===== src/rtl/timer_prescaler.sv =====
// Clock-enable generator for the 8-bit timer: produces single-cycle clk_ena pulses
// from a free-running /2../16 divider or from synchronized edges of ext_clk.
module timer_prescaler #(
  parameter int unsigned SYNC_STAGES = 2
) (
  input  logic       clk,
  input  logic       rst_n,
  input  logic [2:0] cks,
  input  logic       psr,
  input  logic       ext_clk,
  output logic       clk_ena
);

  typedef enum logic [2:0] {
    CksStop0   = 3'b000,
    CksDiv2    = 3'b001,
    CksDiv4    = 3'b010,
    CksDiv8    = 3'b011,
    CksDiv16   = 3'b100,
    CksExtRise = 3'b101,
    CksExtFall = 3'b110,
    CksStop1   = 3'b111
  } cks_e;

  cks_e cks_sel;
  assign cks_sel = cks_e'(cks);

  // ---------------------------------------------------------------------------
  // System-clock divider
  // ---------------------------------------------------------------------------
  logic [3:0] div_cnt_q, div_cnt_d;
  logic [3:0] div_cnt_d1_q, div_cnt_d1_d;
  logic [3:0] div_tick;

  always_comb begin
    div_cnt_d    = div_cnt_q + 4'd1;
    div_cnt_d1_d = div_cnt_q;
    if (psr) begin
      div_cnt_d    = 4'd0;
      div_cnt_d1_d = 4'd0;
    end
  end

  always_ff @(posedge clk or negedge rst_n) begin
    if (!rst_n) begin
      div_cnt_q    <= 4'd0;
      div_cnt_d1_q <= 4'd0;
    end else begin
      div_cnt_q    <= div_cnt_d;
      div_cnt_d1_q <= div_cnt_d1_d;
    end
  end

  // Rising edge of each divider bit; bit k ticks once per 2^(k+1) cycles.
  assign div_tick = div_cnt_q & ~div_cnt_d1_q;

  // ---------------------------------------------------------------------------
  // External event synchronizer and edge detect (unaffected by psr)
  // ---------------------------------------------------------------------------
  logic [SYNC_STAGES-1:0] sync_q;
  logic                   sync_out;
  logic                   hist_q;
  logic                   ext_rise;
  logic                   ext_fall;

  always_ff @(posedge clk or negedge rst_n) begin
    if (!rst_n) begin
      sync_q <= '0;
      hist_q <= 1'b0;
    end else begin
      sync_q <= {sync_q[SYNC_STAGES-2:0], ext_clk};
      hist_q <= sync_out;
    end
  end

  assign sync_out = sync_q[SYNC_STAGES-1];
  assign ext_rise = sync_out & ~hist_q;
  assign ext_fall = ~sync_out & hist_q;

  // ---------------------------------------------------------------------------
  // Source select and output register
  // ---------------------------------------------------------------------------
  logic sel_event;
  logic clk_ena_q, clk_ena_d;

  always_comb begin
    sel_event = 1'b0;
    unique case (cks_sel)
      CksDiv2:    sel_event = div_tick[0];
      CksDiv4:    sel_event = div_tick[1];
      CksDiv8:    sel_event = div_tick[2];
      CksDiv16:   sel_event = div_tick[3];
      CksExtRise: sel_event = ext_rise;
      CksExtFall: sel_event = ext_fall;
      CksStop0,
      CksStop1:   sel_event = 1'b0;
      default:    sel_event = 1'b0;
    endcase
  end

  // Suppressing a pulse right after another keeps clk_ena one cycle wide even
  // when cks switches mid-stream; psr wins over any coincident tick.
  always_comb begin
    clk_ena_d = sel_event & ~clk_ena_q;
    if (psr) begin
      clk_ena_d = 1'b0;
    end
  end

  always_ff @(posedge clk or negedge rst_n) begin
    if (!rst_n) begin
      clk_ena_q <= 1'b0;
    end else begin
      clk_ena_q <= clk_ena_d;
    end
  end

  assign clk_ena = clk_ena_q;

endmodule

===== config.mk =====
export PLATFORM = ihp-sg13g2
export DESIGN_NAME = timer_prescaler
export DESIGN_NICKNAME = d
export VERILOG_FILES = /design/src/rtl/timer_prescaler.sv
export SDC_FILE = /design/constraint.sdc
export NUM_CORES = 1
export LEC_CHECK = 0
export ABC_CLOCK_PERIOD_IN_PS = 2000
export BUFFER_PORTS_ARGS = -buffer_cell sg13g2_buf_2
export CORE_AREA = 20 20 83 86
export CTS_BUF_LIST = sg13g2_buf_2 sg13g2_buf_4 sg13g2_buf_8
export DETAILED_ROUTE_END_ITERATION = 10
export DIE_AREA = 0 0 103 106
export GPL_TIMING_DRIVEN = 0
export SLEW_MARGIN = 5
export SYNTH_ARGS = -nofsm -noshare
export SYNTH_HDL_FRONTEND = slang
export SYNTH_SLANG_ARGS = --single-unit

===== constraint.sdc =====
create_clock -name clk -period 2 [get_ports clk]
set_clock_uncertainty 0.05 [all_clocks]
set_input_delay 0.3 -clock clk [delete_from_list [all_inputs] [get_ports clk]]
set_output_delay 0.3 -clock clk [all_outputs]
set_load 0.005 [all_outputs]

# After elaboration in Yosys (flattened, before gate mapping)
# Index checks and enable logic that the tools add are counted.
# Widths: inputs -> output; s select.
# word_totals
out_inout_bits	1
register_bits	12
inputBits	7
# op_classes
n_eq_ne	7
mux	4
n_reduce_logical	2
add_sub_neg	1
n_bitwise	8
# ops
op	n
$eq 3x3->1 const B	4
$mux 4	2
$pmux 1 s7	1
$eq 3x2->1 const B	2
$add 4x1->4 const B	1
$and 4x4->4	1
$not 4->4	1
$and 1x1->1	3
$eq 3x1->1 const B	1
$logic_not 3->1	1
$not 1->1	3
$reduce_or 2->1	1
$mux 1	1

# Depth between registers and ports, before layout
# Gate-level depths: netlist of the first run.
# logic_depth
depth_word	5
ltp_mapped	4
mapped_depth_nobuf	4

# Worst setup path before layout of the first run
# OpenSTA, ideal clock, no wires.
# synth_timing
path_kind	input port to flip-flop
from	input port cks[0]
to	register clk_ena_q, in the netlist clk_ena
t_arrival_ns	0.625
path_stages	4
setup_time_ns	0.120
slack_ns	1.205
cell_sequence	nor2b_1 a21oi_1 nand2_1 and4_1
# synth_via
elab_chain_len	5
elab_cells_between_ends	12
cone_classes	eq/ne (7); mux (2); bitwise (1); reduce/logical (2)
# synth_rtl
element	line	source
start, declared	8	input logic [2:0] cks,
$eq 3x3->1 or $logic_not 3->1 (tied branches)	88	unique case (cks_sel)
$reduce_or 2->1	88	
$pmux 1 s7 *	88	
$and 1x1->1 *	104	clk_ena_d = sel_event & ~clk_ena_q;
$mux 1 *	105	if (psr) begin
via clk_ena_d	84	logic clk_ena_q, clk_ena_d;
end signal, assigned	114	clk_ena_q <= clk_ena_d;
end, declared	84	
# Mark *: on every way through the listed nets, which the timed path passes. The rest lies on a longest branch.

# Worst setup path after layout of the first run
# layout_timing
from	register div_cnt_q[1]
to	register clk_ena_q, in the netlist clk_ena
# layout_via
elab_chain_len	4
# layout_rtl
element	line	source
start, declared	31	logic [3:0] div_cnt_q, div_cnt_d;
start signal, assigned	49	div_cnt_q <= div_cnt_d;
$and 4x4->4	55	assign div_tick = div_cnt_q & ~div_cnt_d1_q;
$pmux 1 s7	88	
$and 1x1->1	104	
$mux 1	105	
via clk_ena_d	84	
# The timed path passes the listed nets, and every way through them passes these cells.

==> results of run 1 <==
==> state kept, by name, indices dropped and copies added (netlist names) <==
name	cells
div_cnt_d1_q	4
hist_q	1
sync_q	2
div_cnt_q	4
clk_ena	1
==> through the flow <==
step	hold WS, ps	std cells
finish	151	53
global route	149	53
CTS	151	53
detailed placement	134	50
global placement	134	47
floorplan	134	41
==> cell families after synthesis <==
group	share of synthesized area (%)
AO/OA/AOI/OAI	3.34
XOR/XNOR	5.01
buffers and inverters	1.67
flip-flops	67.6
AND/OR/NAND/NOR	22.3
==> power by group through the flow <==
stage / registers [mW] / clock network (mW) / logic [mW]
final: 0.340 / 0.0734 / 0.0263
after global routing: 0.340 / 0.0844 / 0.0297
after CTS: 0.340 / 0.0755 / 0.0266
after detailed placement: 0.345 / 0 / 0.0265
after global placement: 0.345 / 0 / 0.0243
after floorplan: 0.344 / 0 / 0.0147
==> path summary, 6_finish.rpt <==
check / start / cells past startpoint / end / slack, ps
max: div_cnt_q[1] / 4 / clk_ena / 1150
min: sync_q[0] / 0 / sync_q[1] / 150
max reg2reg: div_cnt_q[1] / 4 / clk_ena / 1150
min reg2reg: sync_q[0] / 0 / sync_q[1] / 150
max in group asynchronous: rst_n / 2 / div_cnt_d1_q[1] / 1390
min in group asynchronous: rst_n / 2 / hist_q / 390
==> area by class of cell <==
type | count | area, um2 | share of cell area, %
Clock buffer | 3 | 27.2 | 2.80
Sequential cell | 12 | 588 | 60.4
Buffer | 1 | 14.5 | 1.49
Timing Repair Buffer | 9 | 76.2 | 7.84
Multi-Input combinational cell | 28 | 267 | 27.4
==> layout by cell type (no fill, tap or decap), types with 2 or more instances in the layout <==
cell             count
sg13g2_nor2b_1       7
sg13g2_dfrbpq_1     12
sg13g2_nand2b_1      4
sg13g2_buf_1         3
sg13g2_nor3_1        2
sg13g2_nand2_1       2
sg13g2_xor2_1        2
sg13g2_buf_2         9
sg13g2_nor2_1        4
sg13g2_nand3_1       2
==> metal layers <==
layer / GRT usage, % / share of wire [%] / vias to the layer above
Metal5: 0 / 0 / -
Metal2: 4.92 / 55 / 123
Metal4: 0 / 0 / 0
Metal1: - / - / 169
Metal3: 2.70 / 45 / 0
==> impl_metrics.sql, run 1 <==
INSERT INTO impl_metrics (metric_group, metric, value, unit) VALUES
('outcome', 'status', 'finished clean', ''),
('setup_path', 'timing.setup.critical_path_class', 'flop to flop', ''),
('finish', 'filler_cell_count', '273', ''),
('placed_design', 'globalplace.congestion', '0.467', ''),
('setup_path', 'path_max_fanout', '5', ''),
('setup_path', 'cp_cell_sequence', 'nor2b_1 -> nor3_1 -> nor3_1 -> and4_1', ''),
('finish', 'layout.nets', '62', ''),
('finish', 'post_route_cells_drive_above_1_share', '18.9', '%'),
('synth', 'synth-warning-count', '1', ''),
('clock_tree', 'clock_path_buffers', '2', ''),
('sta', 'actual_transition_at_the_worst_max_transition_pin', '214', 'ps'),
('synth', 'yosysTopAreaCellShare', '67.6', '%'),
('setup_path', 'cp-end-kind', 'flop', ''),
('placed_design', 'place.detailed.hpwl', '975', 'um'),
('power', 'sw_power', '60.6', 'uW'),
('sta', 'setup_viol', '0', ''),
('power', 'switching_fraction_of_total_power', '13.8', '%'),
('grt', 'globalRouteOverflowTotal', '0', ''),
('routing', 'routed_via_count_divided_by_cell_count', '5.51', ''),
('clock_tree', 'numCtsBuffers', '3', ''),
('sta', 'drv_slew', '0', ''),
('power', 'static-leakage-power', '175', 'nW'),
('synth', 'library_cell_with_the_highest_instance_count_after_synthesis', 'sg13g2_dfrbpq_1', ''),
('grt', 'number_of_global_route_vias_before_repair', '340', ''),
('setup_path', 'timing.critical_path.required', '1990', 'ps'),
('sta', 'slew-limit-headroom', '91.5', '%'),
('routing', 'wl_per_cell', '22.6', 'um'),
('sta', 'final_critical_path_setup_slack', '1150', 'ps'),
('routing', 'drt_iter0_drc', '18', ''),
('setup_path', 'critical-path-top-cell-by-count', 'sg13g2_nor3_1', ''),
('clock_tree', 'worst_skew_pair.late_latency', '160', 'ps'),
('routing', 'drt_drc_violations_left', '0', ''),
('routing', 'routed-via-count', '292', ''),
('floorplan', 'initial_utilization', '23.0', '%'),
('synth', 'ys_top_cells_by_count', 'sg13g2_dfrbpq_1 (12), sg13g2_nor2b_1 (7), sg13g2_nand2b_1 (4), sg13g2_nor2_1 (4)', ''),
('synth', 'number_of_distinct_library_cells_after_synthesis', '14', ''),
('power', 'power_frac_clock', '16.7', '%'),
('clock_tree', 'ctsHoldBuffers', '0', ''),
('setup_path', 'critical-path-slowest-cell', 'sg13g2_dfrbpq_1', ''),
('setup_path', 'timing.critical_path.from_type', 'flop', ''),
('hold_path', 'min-delay-path-class', 'flop to flop', ''),
('sta', 'finalCriticalPeriod', '850', 'ps'),
('floorplan', 'tap-cell-count', '0', ''),
('power', 'power.total', '440', 'uW'),
('floorplan', 'die_h', '106', 'um'),
('synth', 'gate_count_post_synth', '41', ''),
('setup_path', 'path_delay_family', 'simple AND/OR/NAND/NOR gates', ''),
('clock_tree', 'post-cts-setup-buffers', '0', ''),
('clock_tree', 'cts.reportedPaths.clkPinSlew', '60', 'ps'),
('routing', 'routed-wl-metal3', '539', 'um'),
('finish', 'syn2layout_area_growth', '11.9', '%'),
('clock_tree', 'clock-root-buffer', 'sg13g2_buf_2', ''),
('synth', 'synth_top_cell_by_area', 'sg13g2_dfrbpq_1', ''),
('clock_tree', 'h_tree_depth', '1', ''),
('grt', 'largest_net_degree_at_the_start_of_global_routing', '9', ''),
('finish', 'postLayoutCellArea', '973', 'um2'),
('routing', 'routedLengthmetal2', '656', 'um'),
('floorplan', 'ioPinCount', '8', ''),
('finish', 'layout.core_utilization', '25.8', '%'),
('clock_tree', 'cts_sinks', '12', ''),
('sta', 'rsz0062_at_grt', 'no', ''),
('synth', 'netlist_top_cells_area', 'sg13g2_dfrbpq_1 (68%), sg13g2_nor2b_1 (7.3%), sg13g2_nand2b_1 (4.2%)', ''),
('floorplan', 'floorplan.die_area', '10900', 'um2'),
('grt', 'grt_use_total', '1.82', '%'),
('floorplan', 'dieWidth', '103', 'um'),
('placed_design', 'place_area', '945', 'um2'),
('synth', 'synthesis.area_per_instance', '21.2', 'um2'),
('floorplan', 'floorplan.rows', '16', ''),
('power', 'maximum_vdd_drop', '1910', 'uV'),
('power', 'internal_power', '379', 'uW'),
('power', 'portion_of_total_power_attributed_to_sequential_cells', '77.3', '%');
No activity file was read; power rests on OpenSTA's default activity.
==> run 2, diff against run 1 <==
--- a/config.mk
+++ b/config.mk
@@ -5,7 +5,7 @@
 export SDC_FILE = /design/constraint.sdc
 export NUM_CORES = 1
 export LEC_CHECK = 0
-export ABC_CLOCK_PERIOD_IN_PS = 2000
+export ABC_CLOCK_PERIOD_IN_PS = 800
 export BUFFER_PORTS_ARGS = -buffer_cell sg13g2_buf_2
 export CORE_AREA = 20 20 83 86
 export CTS_BUF_LIST = sg13g2_buf_2 sg13g2_buf_4 sg13g2_buf_8
==> constraint.sdc (replaced) <==
create_clock -name clk -period 0.8 [get_ports clk]
set_clock_uncertainty 0.05 [all_clocks]
set_input_delay 0.12 -clock clk [delete_from_list [all_inputs] [get_ports clk]]
set_output_delay 0.12 -clock clk [all_outputs]
set_load 0.005 [all_outputs]
==> run 2 against run 1 <==
  * Sequential cell count did not move
  * Fmax grew 10%
  * Setup slack got worse by 1100 ps
  * Die area unchanged
  * Total power rose to 2.5 times the previous value
  * Worst hold slack lost 27 ps
  * Wire length grew 0.67%
  * Register-to-register slack lost 1100 ps
  * Sequential share of layout area is 1.3 points lower
  * Critical endpoint unchanged
  * Largest power group unchanged
==> impl_metrics.sql, run 2 (synthesis gave the netlist of run 1 again) <==
INSERT INTO impl_metrics (metric_group, metric, value, unit) VALUES
('finish', 'filler_cell_count', '271', ''),
('grt', 'grt_antenna_before_repair', '0', ''),
('routing', 'wl_per_cell', '21.9', 'um'),
('routing', 'drt_iter0_drc', '11', ''),
('power', 'static-leakage-power', '174', 'nW'),
('routing', 'route.antenna.remaining_nets', '0', ''),
('finish', 'post_route_cells_drive_above_1_share', '25.5', '%'),
('setup_path', 'endpoint', 'clk_ena', ''),
('setup_path', 'timing.setup.critical_path_class', 'flop to flop', ''),
('outcome', 'status', 'finished clean', ''),
('grt', 'grt_use_total', '1.81', '%'),
('sta', 'setup_viol', '0', ''),
('sta', 'fmaxAchievable', '1300', 'MHz'),
('setup_path', 'crit-reg2reg-capture', 'clk_ena', ''),
('routing', 'routed_via_count_divided_by_cell_count', '5.38', ''),
('sta', 'fanout_violations', '0', ''),
('grt', 'globalRouteOverflowTotal', '0', ''),
('clock_tree', 'clock-root-buffer', 'sg13g2_buf_2', ''),
('grt', 'global_route.usage.metal4', '0', '%'),
('sta', 'finalCriticalPeriod', '772', 'ps'),
('sta', 'slew-limit-headroom', '91.3', '%'),
('sta', 'timing_hold_violations_final', '0', ''),
('hold_path', 'min-delay-path-class', 'primary input to flop', ''),
('routing', 'drt_wl_total', '1200', 'um'),
('finish', 'area_taken_by_multi_input_logic_gates', '267', 'um2'),
('sta', 'actual_transition_at_the_worst_max_transition_pin', '217', 'ps'),
('sta', 'worst_hold_slack', '124', 'ps'),
('run', 'max_cap_violations', '0', ''),
('floorplan', 'tap-cell-count', '0', ''),
('setup_path', 'path_max_fanout', '4', ''),
('floorplan', 'ioPinCount', '8', ''),
('floorplan', 'die_h', '106', 'um'),
('setup_path', 'critPathArrivalTime', '770', 'ps'),
('clock_tree', 'numCtsBuffers', '3', ''),
('floorplan', 'dieWidth', '103', 'um'),
('setup_path', 'reg2regPathDepth', '4', ''),
('setup_path', 'cp-end-kind', 'flop', ''),
('clock_tree', 'clock_path_buffers', '2', ''),
('power', 'maximum_vdd_drop', '4770', 'uV'),
('grt', 'largest_net_degree_at_the_start_of_global_routing', '9', ''),
('setup_path', 'regToRegSetupSlack', '30', 'ps'),
('sta', 'drv_slew', '0', ''),
('grt', 'grt_busiest_layer', 'Metal2', ''),
('setup_path', 'timing.critical_path.required', '800', 'ps'),
('finish', 'final-seq-area', '593', 'um2'),
('sta', 'layout_worst_path_cycle_share', '96.4', '%'),
('power', 'pwr_density_cell', '1100', 'nW/um2'),
('clock_tree', 'h_tree_depth', '1', ''),
('finish', 'count_of_non_filler_cells_in_the_finished_layout', '55', ''),
('floorplan', 'initial_utilization', '23.0', '%'),
('clock_tree', 'cts_sinks', '12', ''),
('setup_path', 'timing.critical_path.from_type', 'flop', ''),
('grt', 'grt.metal3_usage', '2.63', '%'),
('finish', 'layout.nets', '64', ''),
('routing', 'routed-via-count', '296', ''),
('setup_path', 'startpoint_of_the_worst_register_to_register_path', 'div_cnt_q[2]', ''),
('finish', 'layout.cells.most_common', 'sg13g2_buf_2', ''),
('floorplan', 'fp.coreArea', '3770', 'um2'),
('finish', 'number_of_diodes_added_for_antenna_fixing', '0', ''),
('finish', 'syn2layout_area_growth', '15.4', '%'),
('grt', 'grt.metal2_usage', '4.97', '%'),
('finish', 'top_regs', 'div_cnt_d1_q x4, div_cnt_q x4, sync_q x2', ''),
('floorplan', 'floorplan.die_area', '10900', 'um2'),
('floorplan', 'floorplan.rows', '16', ''),
('placed_design', 'globalplace.congestion', '0.467', ''),
('clock_tree', 'worst_skew_pair.late_latency', '160', 'ps'),
('finish', 'mostFrequentLayoutCells', 'sg13g2_buf_2 (10), sg13g2_dfrbpq_1 (9), sg13g2_nor2b_1 (7), sg13g2_nor2_1 (4), sg13g2_nand2b_1 (4)', ''),
('setup_path', 'timing.critical_path.from', 'div_cnt_q[2]', ''),
('routing', 'drt_drc_violations_left', '0', ''),
('grt', 'grt_first_pass_wirelength', '2060', 'um'),
('sta', 'rsz0062_at_grt', 'no', ''),
('placed_design', 'place.detailed.hpwl', '975', 'um'),
('routing', 'drt_pre_antenna_iters', '3', ''),
('placed_design', 'dpl.cell_count', '50', ''),
('placed_design', 'portBuffers', '6', ''),
('clock_tree', 'tritoncts_clock_tree', 'done', ''),
('clock_tree', 'cts.reportedPaths.clkPinSlew', '60', 'ps'),
('grt', 'number_of_global_route_vias_before_repair', '350', '');
==> run 2: power breakdown <==
group / internal (mW) / switching (mW)
sequential: 0.838 / 0.0107
combinational: 0.0418 / 0.0332
clock: 0.0748 / 0.108
==> run 2: timing repair <==
| item | in CTS | in global routing |
|---|---|---|
| setup buffers | 1 | 0 |
| pin swaps | 0 | 2 |
| setup endpoints to repair | 1 | 2 |
| resized for setup | 1 | 3 |
| hold buffers | 1 | 0 |
| endpoints found under the hold margin | 1 | 0 |
| gates cloned | 0 | 0 |
==> run 2: critical path: stages (launching register included) <==
cell and delay [ps]:
sg13g2_dfrbpq_2 220, sg13g2_nand2b_1 70, sg13g2_a22oi_1 90, sg13g2_nand2b_1 80, sg13g2_and4_1 150
==> run 2: worst min-delay path by stage <==
stage	start	slack (ps)	depth (start not counted)	endpoint
2_1_floorplan	ext_clk	100	0	sync_q[0]
6_report	psr	120	3	clk_ena
3_5_place_dp	sync_q[0]	130	0	sync_q[1]
3_3_place_gp	sync_q[0]	130	0	sync_q[1]
5_1_grt	psr	110	3	clk_ena
4_1_cts	cks[1]	120	3	clk_ena
==> run 2: routing by layer <==
metal   wire (um)  up-vias
Metal1          -      173
Metal2        675      123
Metal3        528        0
Metal4          0        0
Metal5          0        -
==> run 2: cell type report <==
class,count,share of cell area [%]
buffer,1,1.45
clock buffer,3,2.71
multi-input combinational,28,26.6
sequential,12,59.1
timing repair buffer,11,10.1
==> run 2: stage by stage <==
| stage | TNS (ps) | area [um2] | utilization, % | power [mW] | setup slack, ps |
|---|---|---|---|---|---|
| after global routing | 0 | 1000 | 26.6 | 1.14 | 0.742 |
| after global placement | 0 | 924 | 24.5 | 0.923 | 3.24 |
| final | 0 | 1000 | 26.6 | 1.11 | 28.5 |
| after floorplan | 0 | 869 | - | 0.897 | 68.4 |
| after detailed placement | -17.1 | 945 | 25.0 | 0.930 | -17.1 |
| after CTS | 0 | 998 | 26.4 | 1.11 | 14.0 |
==> run 3, diff against run 2 <==
--- a/config.mk
+++ b/config.mk
@@ -12,6 +12,7 @@
 export DETAILED_ROUTE_END_ITERATION = 10
 export DIE_AREA = 0 0 103 106
 export GPL_TIMING_DRIVEN = 0
+export PLACE_DENSITY = 0.41
 export SLEW_MARGIN = 5
 export SYNTH_ARGS = -nofsm -noshare
 export SYNTH_HDL_FRONTEND = slang
==> run 3 against run 2 <==
  * Via count up 2.4%
  * Total power up 0.12%
  * Setup slack improved by 18 ps
  * Largest cell class unchanged
  * Largest power group unchanged
==> impl_metrics.sql, run 3 (synthesis gave the netlist of run 1 again) <==
INSERT INTO impl_metrics (metric_group, metric, value, unit) VALUES
('sta', 'setup_viol', '0', ''),
('floorplan', 'floorplan.die_area', '10900', 'um2'),
('sta', 'fmaxAchievable', '1330', 'MHz'),
('finish', 'layout.core_utilization', '26.6', '%'),
('sta', 'slew-limit-headroom', '91.2', '%'),
('setup_path', 'critical-path-top-cell-by-count', 'sg13g2_nand2b_1', ''),
('finish', 'top_regs', 'div_cnt_d1_q x4, div_cnt_q x4, sync_q x2', ''),
('setup_path', 'timing.critical_path.from', 'div_cnt_q[2]', ''),
('setup_path', 'timing.setup.critical_path_class', 'flop to flop', ''),
('power', 'power.total', '1.11', 'mW'),
('finish', 'syn2layout_area_growth', '15.4', '%'),
('routing', 'drt_drc_violations_left', '0', ''),
('placed_design', 'place_area', '945', 'um2'),
('placed_design', 'dpl_worst_slack', '-2.59', 'ps'),
('placed_design', 'place.detailed.hpwl', '950', 'um'),
('sta', 'layout_worst_path_cycle_share', '94.2', '%'),
('clock_tree', 'numCtsBuffers', '3', ''),
('setup_path', 'cp_cell_sequence', 'nand2b_1 -> a22oi_1 -> nand2b_1 -> and4_1', ''),
('sta', 'fanout_violations', '0', ''),
('finish', 'layout.nets', '64', ''),
('grt', 'grt_antenna_before_repair', '0', ''),
('setup_path', 'critPathArrivalTime', '750', 'ps'),
('setup_path', 'regToRegSetupSlack', '50', 'ps'),
('setup_path', 'timing.critical_path.from_type', 'flop', ''),
('clock_tree', 'cts.reportedPaths.clkPinSlew', '60', 'ps'),
('sta', 'actual_transition_at_the_worst_max_transition_pin', '221', 'ps'),
('finish', 'mostFrequentLayoutCells', 'sg13g2_dfrbpq_1 (11), sg13g2_buf_2 (10), sg13g2_nor2b_1 (6), sg13g2_nor2_1 (4), sg13g2_nand2b_1 (4)', ''),
('routing', 'drt_pre_antenna_iters', '2', ''),
('routing', 'routed-wl-metal3', '557', 'um'),
('setup_path', 'path_max_fanout', '4', ''),
('sta', 'rsz0062_at_grt', 'no', ''),
('routing', 'drt_iter0_drc', '9', ''),
('clock_tree', 'tritoncts_clock_tree', 'done', ''),
('finish', 'area_taken_by_multi_input_logic_gates', '270', 'um2'),
('clock_tree', 'clock_path_buffers', '2', ''),
('sta', 'worst_hold_slack', '117', 'ps'),
('finish', 'filler_cell_count', '269', ''),
('grt', 'number_of_global_route_vias_before_repair', '333', ''),
('placed_design', 'globalplace.congestion', '0.468', ''),
('finish', 'post_route_cells_drive_above_1_share', '23.6', '%'),
('placed_design', 'portBuffers', '6', ''),
('routing', 'routed-via-count', '303', ''),
('routing', 'routedLengthmetal2', '649', 'um'),
('finish', 'number_of_diodes_added_for_antenna_fixing', '0', ''),
('floorplan', 'initial_utilization', '23.0', '%'),
('sta', 'timing_hold_violations_final', '0', ''),
('grt', 'globalRouteOverflowTotal', '0', ''),
('sta', 'final_critical_path_setup_slack', '46.8', 'ps'),
('sta', 'drv_slew', '0', ''),
('setup_path', 'startpoint_of_the_worst_register_to_register_path', 'div_cnt_q[2]', ''),
('clock_tree', 'worst_skew_pair.late_latency', '160', 'ps'),
('outcome', 'status', 'finished clean', ''),
('routing', 'routed_via_count_divided_by_cell_count', '5.51', ''),
('setup_path', 'critical-path-slowest-cell', 'sg13g2_dfrbpq_1', ''),
('setup_path', 'cp-end-kind', 'flop', ''),
('run', 'max_cap_violations', '0', ''),
('setup_path', 'crit-reg2reg-capture', 'clk_ena', ''),
('grt', 'grt_first_pass_wirelength', '1990', 'um'),
('floorplan', 'dieWidth', '103', 'um'),
('floorplan', 'floorplan.rows', '16', ''),
('hold_path', 'min-delay-path-class', 'primary input to flop', ''),
('floorplan', 'fp.coreArea', '3770', 'um2'),
('routing', 'wl_per_cell', '21.9', 'um'),
('finish', 'final-seq-area', '590', 'um2'),
('floorplan', 'die_h', '106', 'um'),
('routing', 'drt_wl_total', '1210', 'um'),
('setup_path', 'reg2regPathDepth', '4', ''),
('routing', 'route.antenna.remaining_nets', '0', ''),
('grt', 'grt_use_total', '1.74', '%'),
('power', 'maximum_vdd_drop', '4020', 'uV'),
('floorplan', 'ioPinCount', '8', ''),
('routing', 'metal4_wirelength', '0', 'um'),
('finish', 'postLayoutCellArea', '1000', 'um2'),
('power', 'static-leakage-power', '174', 'nW'),
('setup_path', 'timing.critical_path.required', '800', 'ps'),
('clock_tree', 'clock-root-buffer', 'sg13g2_buf_2', ''),
('finish', 'layout.cells.most_common', 'sg13g2_dfrbpq_1', ''),
('sta', 'finalCriticalPeriod', '753', 'ps'),
('grt', 'largest_net_degree_at_the_start_of_global_routing', '9', ''),
('setup_path', 'endpoint', 'clk_ena', ''),
('clock_tree', 'h_tree_depth', '1', ''),
('power', 'pwr_density_cell', '1100', 'nW/um2'),
('clock_tree', 'cts_sinks', '12', ''),
('setup_path', 'slowest_delay', '230', 'ps'),
('floorplan', 'tap-cell-count', '0', '');
==> run 3: final cells by class <==
class / instances / share of cell area (%)
Sequential cell: 12 / 58.8
Multi-Input combinational cell: 28 / 26.9
Timing Repair Buffer: 11 / 10.1
Clock buffer: 3 / 2.71
Buffer: 1 / 1.45
==> run 3: repair_timing <==
item,in CTS,in global routing
gates resized for setup,1,1
setup endpoints to repair,1,1
setup buffers,0,1
endpoints found under the hold margin,1,0
hold buffers,1,0
==> run 3: worst min path at each step <==
stage	from	cells past startpoint	end	slack, ps
final	cks[1]	3	clk_ena	120
after CTS	cks[1]	3	clk_ena	120
after floorplan	ext_clk	0	sync_q[0]	100
after detailed placement	sync_q[0]	0	sync_q[1]	130
after global routing	psr	3	clk_ena	110
after global placement	sync_q[0]	0	sync_q[1]	130
==> run 3: worst max-delay path, delay by kind of cell, from the launching register on <==
family	cells	cell delay [ps]
flip-flops	1	230
AND/OR/NAND/NOR	3	270
AO/OA/AOI/OAI	1	80
==> run 3: per-stage QoR <==
step,cells,setup TNS (ps)
2_1_floorplan,41,0
3_3_place_gp,47,-0.273
3_5_place_dp,50,-2.59
4_1_cts,54,0
5_1_grt,55,0
6_report,55,0
==> run 3: power by group <==
group | total, mW | switching [mW] | internal (mW)
Sequential | 0.849 | 0.0118 | 0.837
Clock | 0.185 | 0.110 | 0.0749
Combinational | 0.0742 | 0.0308 | 0.0433
Total | 1.11 | 0.153 | 0.955
==> run 3: routing by layer <==
metal / track usage [%] / vias to the layer above / part of all wire [%]
Metal1: - / 172 / -
Metal2: 4.69 / 131 / 54
Metal3: 2.60 / 0 / 46
Metal4: 0 / 0 / 0
Metal5: 0 / - / 0
